File: config.mk
export PLATFORM = ihp-sg13g2
export DESIGN_NAME = entrada_pin
export DESIGN_NICKNAME = d
export VERILOG_FILES = /design/src/rtl/entrada_pin.sv
export SDC_FILE = /design/constraint.sdc
export NUM_CORES = 1
export LEC_CHECK = 0
export BUFFER_PORTS_ARGS = -buffer_cell sg13g2_buf_2
export CELL_PAD_IN_SITES_DETAIL_PLACEMENT = 1
export CELL_PAD_IN_SITES_GLOBAL_PLACEMENT = 1
export CORE_MARGIN = 20
export CORE_UTILIZATION = 35
export CTS_BUF_LIST = sg13g2_buf_16
export CTS_CLUSTER_DIAMETER = 120
export DETAILED_ROUTE_END_ITERATION = 16
export PLACE_DENSITY = 0.72
export SYNTH_ARGS = -nofsm -noshare
export SYNTH_HDL_FRONTEND = slang
export SYNTH_SLANG_ARGS = --single-unit
File: constraint.sdc
create_clock -name Clk -period 1.6 [get_ports Clk]
set_input_delay 0 -clock Clk [delete_from_list [all_inputs] [get_ports Clk]]
set_output_delay 0 -clock Clk [all_outputs]
set_load 0.03 [all_outputs]
File: src/rtl/entrada_pin.sv
// Keypad PIN collector: gathers two BCD digits while a vehicle is present and
// presents {digit1, digit2} on Pin for PULSO cycles to the gate controller.
module entrada_pin #(
  parameter int unsigned TIMEOUT = 20,
  parameter int unsigned PULSO   = 2
) (
  input  logic       Clk,
  input  logic       Reset,
  input  logic       Vehiculo,
  input  logic       Tecla_valida,
  input  logic [3:0] Tecla,
  output logic [7:0] Pin,
  output logic       Pin_listo,
  output logic       Error,
  output logic [1:0] Digitos
);

  localparam int unsigned TW = (TIMEOUT > 2) ? $clog2(TIMEOUT) : 1;
  localparam int unsigned CW = (PULSO > 1) ? $clog2(PULSO) : 1;
  localparam logic [TW-1:0] TIMER_MAX = TW'(TIMEOUT - 1);
  localparam logic [CW-1:0] CNT_MAX   = CW'(PULSO - 1);

  typedef enum logic [1:0] {
    ESPERA  = 2'd0,
    DIGITO1 = 2'd1,
    DIGITO2 = 2'd2,
    ENTREGA = 2'd3
  } state_t;

  state_t        state, state_n;
  logic [TW-1:0] timer, timer_n;
  logic [CW-1:0] cnt, cnt_n;
  logic [3:0]    d1, d1_n;
  logic [7:0]    pin_n;
  logic          listo_n, error_n;
  logic [1:0]    digitos_n;

  logic es_digito, es_borrar, es_invalida;

  assign es_digito   = Tecla_valida && (Tecla <= 4'd9);
  assign es_borrar   = Tecla_valida && (Tecla == 4'hA);
  assign es_invalida = Tecla_valida && (Tecla > 4'hA);

  // State and registered outputs
  always_ff @(posedge Clk) begin
    if (!Reset) begin
      state     <= ESPERA;
      timer     <= '0;
      cnt       <= '0;
      d1        <= '0;
      Pin       <= 8'h00;
      Pin_listo <= 1'b0;
      Error     <= 1'b0;
      Digitos   <= 2'd0;
    end else begin
      state     <= state_n;
      timer     <= timer_n;
      cnt       <= cnt_n;
      d1        <= d1_n;
      Pin       <= pin_n;
      Pin_listo <= listo_n;
      Error     <= error_n;
      Digitos   <= digitos_n;
    end
  end

  // Next state and next output values; counters clear unless the state is held
  always_comb begin
    state_n   = state;
    timer_n   = '0;
    cnt_n     = '0;
    d1_n      = d1;
    pin_n     = 8'h00;
    listo_n   = 1'b0;
    error_n   = 1'b0;
    digitos_n = Digitos;

    case (state)
      ESPERA: begin
        digitos_n = 2'd0;
        if (Vehiculo) state_n = DIGITO1;
      end

      DIGITO1: begin
        if (!Vehiculo) begin
          state_n   = ESPERA;
          digitos_n = 2'd0;
        end else if (es_digito) begin
          d1_n      = Tecla;
          digitos_n = 2'd1;
          state_n   = DIGITO2;
        end else if (es_invalida) begin
          error_n = 1'b1;
        end
      end

      DIGITO2: begin
        if (!Vehiculo) begin
          state_n   = ESPERA;
          digitos_n = 2'd0;
        end else if (es_digito) begin
          if ({d1, Tecla} == 8'h00) begin
            error_n   = 1'b1;
            digitos_n = 2'd0;
            state_n   = DIGITO1;
          end else begin
            pin_n   = {d1, Tecla};
            listo_n = 1'b1;
            state_n = ENTREGA;
          end
        end else if (es_borrar) begin
          digitos_n = 2'd0;
          state_n   = DIGITO1;
        end else if (es_invalida) begin
          error_n = 1'b1;
          timer_n = (timer == TIMER_MAX) ? timer : timer + TW'(1);
        end else if (timer == TIMER_MAX) begin
          error_n   = 1'b1;
          digitos_n = 2'd0;
          state_n   = DIGITO1;
        end else begin
          timer_n = timer + TW'(1);
        end
      end

      ENTREGA: begin
        if (cnt == CNT_MAX) begin
          digitos_n = 2'd0;
          state_n   = Vehiculo ? DIGITO1 : ESPERA;
        end else begin
          cnt_n   = cnt + CW'(1);
          pin_n   = Pin;
          listo_n = 1'b1;
        end
      end

      default: state_n = ESPERA;
    endcase
  end

endmodule
==> results by group, run 1 <==
Status
  – Outcome: complete, no violations

STA
  – Min cycle time layout: roughly 1.1 ns
  – Max-fanout violation count: 0
  – Setup TNS: 0 ns
  – Rel. slew slack: 0.859
  – Skew final: slightly above 0.0009 ns
  – RSZ-0062 raised after global routing: no
  – Fin. max-slew vios: 0
  – Final Hold Fails: 0
  – Worst Max-Slew Pin Slew: between 0.3 and 0.4 ns
  – Setup-failing EPs final: 0
  – Final worst path period share: 0.709
  – Maximum clock rate: 881 MHz

Drt
  – ANT nets after route: 0
  – DRC viols: 0
  – Vias per cell: about 5.6
  – WL/cell: about 24 µm
  – WL Metal4: approximately 48 µm
  – Max layer used: Metal4
  – Metal2 WL: 2.48 mm
  – Pre-antenna DRT Iters: 4
  – Metal3 WL: approximately 1.5 mm
  – Via count: approximately 960
  – DRT Wirelength: roughly 4 mm
  – Initial DRC count: 21

GRT
  – Initial antenna violation count: 0
  – Grt ovf: 0
  – Gr usage total: 0.0427
  – First-pass GRT wire length: approximately 6.6 mm
  – Largest net degree at the start of global routing: 9
  – Vias in the first global route: between 1000 and 1500

Min path
  – Hold Crit Class: input port to register
  – Min-Delay Endpoint: Pin[0]
  – Hold_sp: Tecla[0]
  – Hold path cells: 3

Layout
  – Share of cells above drive strength 1: 0.133
  – Commonest non-fill, non-tap cells in the layout: dfrbpq_1 (23), tiehi (23), buf_2 (18)
  – Area delta synth->final: 24.3%
  – Fillers: 408
  – Final Cell Area: roughly 2700 µm²
  – # diodes: 0
  – Total Nets Final: ~180

Logic synthesis
  – Synthesized cell area: between 2000 and 2500 µm²
  – Cell taking the most area after synthesis: dfrbpq_1
  – Post-synth cell types: 26
  – Syn. warnings: 1
  – Main combinational cell family by area after synthesis: simple AND/OR/NAND/NOR gates
  – Avg Cell Area, Syn: around 17 µm²
  – Area contributors post-synth: dfrbpq_1 (52%), nand2_1 (5.1%), o21ai_1 (4.6%)
  – Synth top area share: 0.525
  – Post-synthesis compound-gate area fraction: 0.125
  – XOR/XNOR Fraction of Synth Area: 0.0135
  – Post-synthesis sequential area ratio: 0.525
  – Simple-gate share of the synthesized area: 0.224
  – Count of state elements after synthesis: 23
  – Post-synthesis mux area share: 0.0423
  – Cells after synthesis: 130

Place
  – Input/output buffers: 18
  – Cell Area, Placed: around 2400 µm²
  – Dpl hpwl: 3.16 mm
  – Placer Congestion: roughly 0.47

Critical path
  – Crit path required time: 1.57 ns
  – Crit path buffers/inverters: 1
  – R2R setup slack: approximately 0.47 ns
  – Slowest stage delay, CP: between 0.2 and 0.25 ns
  – Family with the most delay on the worst path: simple AND/OR/NAND/NOR gates
  – CP endpoint kind: register
  – Worst path depth: 5
  – Worst Path Arrival: around 1.1 ns
  – R2R cell count: 5
  – Crit path launch type: register
  – RR Endpoint: Digitos[0]
  – Crit-path slowest cell: and4_1
  – Crit path cell chain: buf_1 > nor2b_1 > and4_1 > a22oi_1 > a221oi_1
  – Worst Path Max Fanout: 8
  – Setup CP Type: register to register
  – RR Startpoint: state[0]

Power and ir drop
  – Leak: just under 200 nW
  – Pwr Density: between 500 and 600 nW/µm²
  – VDD IR max: about 0.0022 V

Die
  – Row count: 20
  – Num tapcells: 0
  – Die Wd: between 100 and 150 µm
  – Initial Util: 0.365
  – Height of the die: between 100 and 150 µm
  – I/O Pins: 20
  – Die area: about 14000 µm²
  – Core ar.: about 6000 µm²

Clocking
  – Clock Sinks: 23
  – Root cell of the clock tree: buf_16
  – Post CTS Setup Buffer Count: 0
  – Maximum buffer depth of the clock tree: 2
  – CTS Buf Count: 5
  – CTS tree: built
  – CTS resizes: 0
  – Worst skew pair latency: 0.13 ns
  – Hold Buf Count CTS: 0
  – Clock transition at path regs: 0.02 ns
  – H-tree depth: 2

Flow run
  – Number of max-cap violations: 0
logic make-up after synthesis:
kind of cell | count (synthesis)
simple gates | 51
compound gates | 26
flops | 23
buf+inv | 21
mux | 5
xor+xnor | 2
other cells | 2
Yosys cell counts:
| cell type | n |
|---|---|
| a21oi_1 | 6 |
| a22oi_1 | 2 |
| or4_1 | 1 |
| tiehi | 1 |
| dfrbpq_1 | 23 |
| nand4_1 | 3 |
| nand2b_1 | 3 |
| inv_1 | 15 |
| nand3_1 | 4 |
| o21ai_1 | 11 |
| nand3b_1 | 2 |
| buf_4 | 1 |
| a221oi_1 | 2 |
| nor4_1 | 4 |
| and4_1 | 5 |
| xnor2_1 | 1 |
| xor2_1 | 1 |
| nor2_1 | 4 |
| nor2b_1 | 2 |
| mux2_1 | 5 |
| and2_1 | 8 |
| buf_2 | 2 |
| nand2_1 | 15 |
| a21o_1 | 5 |
| buf_1 | 3 |
| tielo | 1 |
state kept, by name, indices dropped and copies added, names as in the netlist:
signal	flops
Digitos	1
Error	1
Pin	8
Pin_listo	1
cnt	1
d1	4
state	2
timer	5
per-layer routing:
metal,track usage,vias up
Metal2,0.121,430
Metal1,-,523
Metal3,0.0586,9
Metal4,0,0
Metal5,0,-
worst max-delay path by stage:
stage,from,to,slack (ns)
4_1_cts,state[0],Digitos[0],0.46
3_3_place_gp,state[0],Digitos[0],0.50
3_5_place_dp,Tecla[1],Digitos[0],0.45
5_1_grt,state[0],Digitos[0],0.37
6_report,state[0],Digitos[0],0.47
2_1_floorplan,state[0],state[1],0.69
worst reg2reg max path, stage by stage (launching register included):
cell and delay [ns]:
dfrbpq_1 0.17, buf_1 0.14, nor2b_1 0.16, and4_1 0.21, a22oi_1 0.10, a221oi_1 0.19
power by group:
group	switching, mW	internal (mW)	total [mW]
Clock	0.170	0.456	0.627
Combinational	0.0311	0.0160	0.0471
Sequential	0.00151	0.784	0.785
Total	0.203	1.26	1.46
through the flow:
step	instances	power (mW)	hold slack, ns	util	setup WS, ns
final	173	1.46	0.0684	0.454	0.466
after CTS	173	1.47	0.0606	0.454	0.463
after floorplan	152	0.820	0.0865	-	0.688
after detailed placement	167	0.836	0.205	0.415	0.448
after global routing	173	1.49	0.0708	0.454	0.373
after global placement	167	0.836	0.197	0.415	0.502
cell type report:
type | count | area (µm²) | share of cell area
clock inverters | 1 | 5.44 | 0.00204
flip-flops and latches | 23 | 1130 | 0.422
repair buffers | 21 | 185 | 0.0693
tie cells | 24 | 174 | 0.0653
clock buffers | 5 | 227 | 0.0850
inverters | 15 | 81.6 | 0.0306
multi-input cells | 84 | 869 | 0.326
Power figures use the tool's default switching activity.
==> run 2, diff against run 1 <==
ABC_AREA = 1   (was not set)
PLACE_DENSITY = 0.73   (was 0.72)
clock period = 1.1 ns   (was 1.6 ns; I/O delays follow)
==> run 2 against run 1 <==
Against the previous run: utilization rose by 2.5 points; global-route usage fell by 0.25 points; cell count rose by 3.5%; flip-flop and latch count did not move; maximum frequency rose by 14%; hold slack got worse by 0.0030 ns; worst setup slack got worse by 0.36 ns; power rose by 48%; final area fell by 1.7%; sequential share of layout area rose by 0.73 points; critical path depth rose by 1; first-iteration DRC count rose to 2.9 times the previous value; largest power group unchanged.
==> results by group, run 2 <==
Status
  – Outcome: complete, no violations

Logic synthesis
  – Synth top area share: 0.548 (+0.0233)
  – Avg Cell Area, Syn: 15.7 µm² (-5.0%)
  – XOR/XNOR Fraction of Synth Area: 0.00706 (-0.00646)
  – Synthesized cell area: 2060 µm² (-4.2%)
  – Simple-gate share of the synthesized area: 0.268 (+0.0444)
  – Cells after synthesis: 131 (+0.77%)
  – Cell taking the most area after synthesis: dfrbpq_1
  – Post-synthesis compound-gate area fraction: 0.104 (-0.0211)
  – Area contributors post-synth: dfrbpq_1 (55%), nor2_1 (7.1%), nand2_1 (6.4%)
  – Post-synthesis sequential area ratio: 0.548 (+0.0233)
  – Count of state elements after synthesis: 23 (unchanged)
  – Post-synth cell types: 25 (-3.8%)
  – Syn. warnings: 1 (unchanged)
  – Post-synthesis mux area share: 0 (-0.0423)
  – Commonest cells post-synth: dfrbpq_1 (23), nor2_1 (20), nand2_1 (18), inv_1 (16), a22oi_1 (12)
  – Most common cell in the netlist: dfrbpq_1
  – Main combinational cell family by area after synthesis: simple AND/OR/NAND/NOR gates
  – Most common flop cell mapped by yosys: dfrbpq_1

GRT
  – Grt ovf: 0 (unchanged)
  – First-pass GRT wire length: 6.11 mm (-7.1%)
  – Initial antenna violation count: 0 (unchanged)
  – Largest net degree at the start of global routing: 9 (unchanged)
  – Gr usage total: 0.0402 (-0.00252)
  – Vias in the first global route: 1006 (-2.4%)

Drt
  – DRC viols: 0 (unchanged)
  – Metal3 WL: 1.54 mm (-0.32%)
  – Pre-antenna DRT Iters: 4 (unchanged)
  – Via count: 919 (-4.5%)
  – DRT Wirelength: 3.70 mm (-9.2%)
  – ANT nets after route: 0 (unchanged)
  – Vias per cell: 5.13 (-7.7%)
  – Metal2 WL: 2.15 mm (-13%)
  – WL/cell: 20.6 µm (-12%)
  – WL Metal4: 0 µm (-100%)
  – Initial DRC count: 61 (+190%)

Critical path
  – Crit path required time: 1.10 ns (-0.47 ns)
  – CP endpoint kind: register
  – Crit-path slowest cell: dfrbpq_1
  – CP dominant cell by count: inv_1
  – Worst Path Arrival: 1.00 ns (-0.11 ns)
  – Crit path launch type: register
  – Family with the most delay on the worst path: simple AND/OR/NAND/NOR gates
  – Worst Path Max Fanout: 4 (-4)
  – Crit path cell chain: inv_1 > nor3_1 > inv_1 > nor2_2 > nand2_1 > a22oi_1
  – Setup CP Type: register to register
  – Crit path buffers/inverters: 2 (+1)
  – Slowest stage delay, CP: 0.21 ns (about the same)

Layout
  – # diodes: 0 (unchanged)
  – Multi-input gate area: 795 µm² (-8.6%)
  – Register Area: 1130 µm² (unchanged)
  – Fillers: 384 (-5.9%)
  – Largest reg by FF count: Pin
  – Total Nets Final: 188 (+3.3%)
  – Area delta synth->final: 27.6%
  – Top flop regs: Pin x8, timer x5, d1 x4
  – Max FFs per register: 8 (unchanged)
  – Commonest non-fill, non-tap cells in the layout: dfrbpq_1 (23), tiehi (23), nor2_1 (19), buf_2 (19)
  – Share of cells above drive strength 1: 0.190 (+0.0570)

Flow run
  – Number of max-cap violations: 0 (unchanged)

STA
  – Worst Max-Slew Pin Slew: 0.229 ns (-0.125 ns)
  – Fin. max-slew vios: 0 (unchanged)
  – Final Hold Fails: 0 (unchanged)
  – Final worst path period share: 0.907 (+0.198)
  – Setup-failing EPs final: 0 (unchanged)
  – Min cycle time layout: 0.998 ns (-0.136 ns)
  – Max-fanout violation count: 0 (unchanged)
  – Maximum clock rate: 1000 MHz (+14%)
  – Skew final: 0.00173 ns (+0.000810 ns)
  – RSZ-0062 raised after global routing: no
  – WHS: 0.0653 ns (-0.00305 ns)
  – Rel. slew slack: 0.909 (+0.0497)
  – Setup TNS: 0 ns (unchanged)
  – Setup ws final: 0.102 ns (-0.364 ns)

Place
  – Placer Congestion: 0.484 (+3.6%)
  – DP Worst Slack: 0.0498 ns (-0.398 ns)
  – Dpl hpwl: 3.01 mm (-4.6%)
  – Input/output buffers: 18 (unchanged)

Die
  – Die Wd: 117 µm (-1.4%)
  – Core ar.: 5480 µm² (-6.8%)
  – I/O Pins: 20 (unchanged)
  – Initial Util: 0.375 (+0.00992)
  – Row count: 19 (-5.0%)
  – Height of the die: 117 µm (-1.4%)
  – Num tapcells: 0 (unchanged)
  – Die area: 13600 µm² (-2.8%)

Clocking
  – Worst skew pair latency: 0.13 ns (about the same)
  – CTS tree: built
  – Maximum buffer depth of the clock tree: 2 (unchanged)
  – Hold Buf Count CTS: 0 (unchanged)
  – CTS resizes: 0 (unchanged)
  – CTS Buf Count: 5 (unchanged)
  – Root cell of the clock tree: buf_16
  – Post CTS Setup Buffer Count: 0 (unchanged)
  – Clock Sinks: 23 (unchanged)
  – Clock transition at path regs: 0.02 ns (about the same)
  – H-tree depth: 2 (unchanged)

Power and ir drop
  – Leak: 176 nW (-11%)
  – VDD IR max: 0.00715 V (+230%)
  – Pwr Density: 822 nW/µm² (+50%)

Min path
  – Hold Crit Class: input port to register
-- run 2: cell count changes in the layout (fill, tap and decap cells not counted), sizes merged, moves of 5 or more --
cell / delta
nor2: +18
a21o: -5
and2: -6
nand2: +6
nor3: +7
and4: -5
a22oi: +10
mux2: -5
o21ai: -8
-- run 2: tightest hold or removal path: cells and delay by family --
| kind | cells | cell delay [ns] |
|---|---|---|
| compound gates | 1 | 0.05 |
| buf+inv | 2 | 0.10 |
-- run 2: final cells by class --
type / count / share of cell area
sequential: 23 / 0.429
multi-input combinational: 86 / 0.303
clock buffer: 5 / 0.0864
timing repair buffer: 24 / 0.0795
tie: 24 / 0.0664
inverter: 16 / 0.0332
clock inverter: 1 / 0.00207
-- run 2: report_power, final --
part / internal [mW] / total (mW) / switching, mW
Clock: 0.664 / 0.910 / 0.246
Sequential: 1.15 / 1.16 / 0.00684
Combinational: 0.0282 / 0.0865 / 0.0583
-- run 2: per-stage QoR --
step / std cells / util / power, mW / cell area [µm²]
final: 179 / 0.479 / 2.16 / 2620
after global routing: 179 / 0.479 / 2.22 / 2620
after CTS: 179 / 0.476 / 2.17 / 2610
after detailed placement: 173 / 0.434 / 1.25 / 2380
after global placement: 173 / 0.434 / 1.25 / 2380
after floorplan: 153 / - / 1.22 / 2220
-- run 2: metal layers --
layer | global-route usage | up-vias | part of all wire
Metal1 | - | 521 | -
Metal2 | 0.103 | 398 | 0.58
Metal3 | 0.0626 | 0 | 0.42
Metal4 | 0 | 0 | 0
Metal5 | 0 | - | 0
-- run 2: logic make-up (layout without fill, tap and decap cells) --
family | Yosys count | after routing
AO/OA/AOI/OAI | 20 | 20
XOR/XNOR | 1 | 1
buffers and inverters | 20 | 46
flip-flops | 23 | 23
other | 2 | 24
AND/OR/NAND/NOR | 65 | 65
-- run 2: final timing paths --
path	start	to	slack [ns]	cells after the start
max	state[0]	d1[2]	0.10	6
min	Tecla[0]	d1[0]	0.07	3
max reg2reg	state[0]	d1[2]	0.10	6
min reg2reg	d1[0]	d1[0]	0.31	2
==> run 3, diff against run 2 <==
--- a/config.mk
+++ b/config.mk
@@ -10,4 +10,5 @@
 export CELL_PAD_IN_SITES_DETAIL_PLACEMENT = 1
 export CELL_PAD_IN_SITES_GLOBAL_PLACEMENT = 1
+export CORE_ASPECT_RATIO = 1.4
 export CORE_MARGIN = 20
 export CORE_UTILIZATION = 35
==> constraint.sdc (replaced) <==
create_clock -name Clk -period 1.1 [get_ports Clk]
set_input_delay 0 -clock Clk [delete_from_list [all_inputs] [get_ports Clk]]
set_output_delay 0 -clock Clk [all_outputs]
set_load 0.05 [all_outputs]
==> run 3 against run 2 <==
Against the previous run: clock skew is 0.00057 ns lower; largest cell class unchanged; sequential power hardly changed; critical path depth is 1 higher; worst setup slack worse by 0.027 ns; power is 0.42% higher; global-route usage is 0.17 points higher; critical path type unchanged.
==> results by group, run 3 (same netlist as run 2, synthesis figures left out) <==
Drt
  – Via count: 938 (+2.1%)
  – Metal3 WL: 1.38 mm (-10%)
  – DRC viols: 0 (unchanged)
  – WL Metal4: 0 µm (unchanged)
  – DRT Wirelength: 3.77 mm (+2.1%)
  – Metal2 WL: 2.39 mm (+11%)
  – Initial DRC count: 33 (-46%)
  – Pre-antenna DRT Iters: 4 (unchanged)
  – WL/cell: 20.5 µm (-0.66%)
  – Vias per cell: 5.10 (-0.71%)
  – ANT nets after route: 0 (unchanged)

Clocking
  – Hold Buf Count CTS: 0 (unchanged)
  – Clock transition at path regs: 0.02 ns (about the same)
  – Root cell of the clock tree: buf_16
  – H-tree depth: 2 (unchanged)
  – Maximum buffer depth of the clock tree: 2 (unchanged)
  – CTS tree: built
  – Clock Sinks: 23 (unchanged)
  – CTS Buf Count: 5 (unchanged)
  – Worst skew pair latency: 0.13 ns (about the same)

STA
  – Min cycle time layout: 1.03 ns (+0.0273 ns)
  – Skew final: 0.00116 ns (-0.000565 ns)
  – Setup TNS: 0 ns (unchanged)
  – Rel. slew slack: 0.896 (-0.0129)
  – WHS: 0.0459 ns (-0.0194 ns)
  – Final Hold Fails: 0 (unchanged)
  – Final worst path period share: 0.932 (+0.0248)
  – Fin. max-slew vios: 0 (unchanged)
  – Worst Max-Slew Pin Slew: 0.261 ns (+0.0324 ns)
  – Setup-failing EPs final: 0 (unchanged)
  – Maximum clock rate: 975 MHz (-2.7%)
  – Max-fanout violation count: 0 (unchanged)
  – Setup ws final: 0.0747 ns (-0.0273 ns)

Layout
  – # diodes: 0 (unchanged)
  – Commonest non-fill, non-tap cells in the layout: dfrbpq_1 (23), tiehi (23), nor2_1 (20)
  – Largest reg by FF count: Pin
  – Max FFs per register: 8 (unchanged)
  – Multi-input gate area: 787 µm² (-0.91%)
  – Fin cells: 184 (+2.8%)
  – Register Area: 1130 µm² (unchanged)
  – Share of cells above drive strength 1: 0.168 (-0.0215)
  – Final Cell Area: 2650 µm² (+1.0%)
  – Fillers: 405 (+5.5%)
  – Area delta synth->final: 28.9%
  – Total Nets Final: 193 (+2.7%)
  – Top flop regs: Pin x8, timer x5, d1 x4

Die
  – Die Wd: 105 µm (-10%)
  – Row count: 23 (+4)
  – Die area: 13700 µm² (+0.64%)
  – I/O Pins: 20 (unchanged)
  – Core ar.: 5590 µm² (+2.0%)
  – Num tapcells: 0 (unchanged)
  – Initial Util: 0.368 (-0.00742)
  – Height of the die: 131 µm (+12%)

Place
  – Placed Cells: 173 (unchanged)
  – Placer Congestion: 0.488 (+0.74%)
  – DP Worst Slack: 0.0614 ns (+0.0117 ns)
  – Cell Area, Placed: 2380 µm² (about the same)
  – Input/output buffers: 18 (unchanged)
  – Dpl hpwl: 3.06 mm (+1.7%)

Critical path
  – Worst Path Max Fanout: 6 (+2)
  – Crit path required time: 1.11 ns (about the same)
  – Setup CP Type: register to register
  – CP endpoint kind: register
  – Crit path launch type: register
  – R2R setup slack: 0.07 ns (-0.03 ns)
  – Worst Path Arrival: 1.04 ns (+0.04 ns)

GRT
  – Initial antenna violation count: 0 (unchanged)
  – Metal2 usage: 0.122 (+0.0183)
  – Metal3 usage: 0.0541 (-0.00854)
  – Grt ovf: 0 (unchanged)
  – Metal4 GRT Util: 0 (unchanged)
  – Gr usage total: 0.0419 (+0.00167)
  – Largest net degree at the start of global routing: 9 (unchanged)
  – First-pass GRT wire length: 6.12 mm (+0.25%)
  – GR peak layer: Metal2
  – Vias in the first global route: 1046 (+4.0%)

Power and ir drop
  – Clk pwr share: 0.422 (about the same)
  – Pwr Density: 817 nW/µm² (-0.61%)
  – Pint: 1.84 mW (about the same)
  – Net Sw Frac: 0.148 (+0.00341)
  – Combinational Power Share: 0.042 (+0.002)
  – Switching power: 0.320 mW (+2.8%)
  – VDD IR max: 0.0100 V (+40%)
  – Register share of total power: 0.535 (-0.003)
  – Leak: 177 nW (+0.86%)

Min path
  – Hold Crit Class: input port to register

Status
  – Outcome: complete, no violations

Flow run
  – Number of max-cap violations: 0 (unchanged)
-- run 3: changes by cell type in the layout (fill, tap and decap cells not counted) --
cell     before  now
buf_1         5   11
buf_2        19   18
nor2_1       19   20
nor2_2        3    2
nand2_1      17   18
nand2_2       4    3
-- run 3: power groups by stage --
stage | logic, mW | registers (mW) | clock network, mW
CTS | 0.0910 | 1.16 | 0.931
detailed placement | 0.0900 | 1.17 | 0
global placement | 0.0882 | 1.17 | 0
floorplan | 0.0556 | 1.17 | 0
finish | 0.0915 | 1.16 | 0.914
global route | 0.103 | 1.16 | 0.966
-- run 3: path summary, 6_finish.rpt --
path / from / to / cells after the start
worst max-delay path: state[1] / Pin[5] / 7
worst min-delay path: Reset / Digitos[0] / 3
worst max register to register: state[1] / Pin[5] / 7
worst min register to register: d1[0] / d1[0] / 2
-- run 3: metal layers --
metal | vias up | share of wire
Metal1 | 532 | -
Metal2 | 406 | 0.63
Metal3 | 0 | 0.37
Metal4 | 0 | 0
Metal5 | - | 0
-- run 3: repair_timing --
item                                    CTS  global route
endpoints found under the setup margin    0             7
resized for setup                         0             1
setup buffers                             0             5
hold endpoints to repair                  0             0
-- run 3: worst max-delay path: stages (launching register included) --
cell	delay, ns
dfrbpq_1	0.21
inv_1	0.06
nor3_2	0.12
nor2b_2	0.21
buf_1	0.12
buf_1	0.07
a22oi_1	0.06
nor2_1	0.06
-- run 3: through the flow --
step	power, mW	util
4_1_cts	2.18	0.466
5_1_grt	2.23	0.474
3_5_place_dp	1.26	0.425
6_report	2.16	0.474
2_1_floorplan	1.23	-
3_3_place_gp	1.25	0.425
-- run 3: layout make-up --
cell class | instances | share of cell area
flip-flops and latches | 23 | 0.425
tie cells | 24 | 0.0657
clock inverters | 1 | 0.00205
inverters | 16 | 0.0329
multi-input cells | 86 | 0.297
repair buffers | 29 | 0.0917
clock buffers | 5 | 0.0856
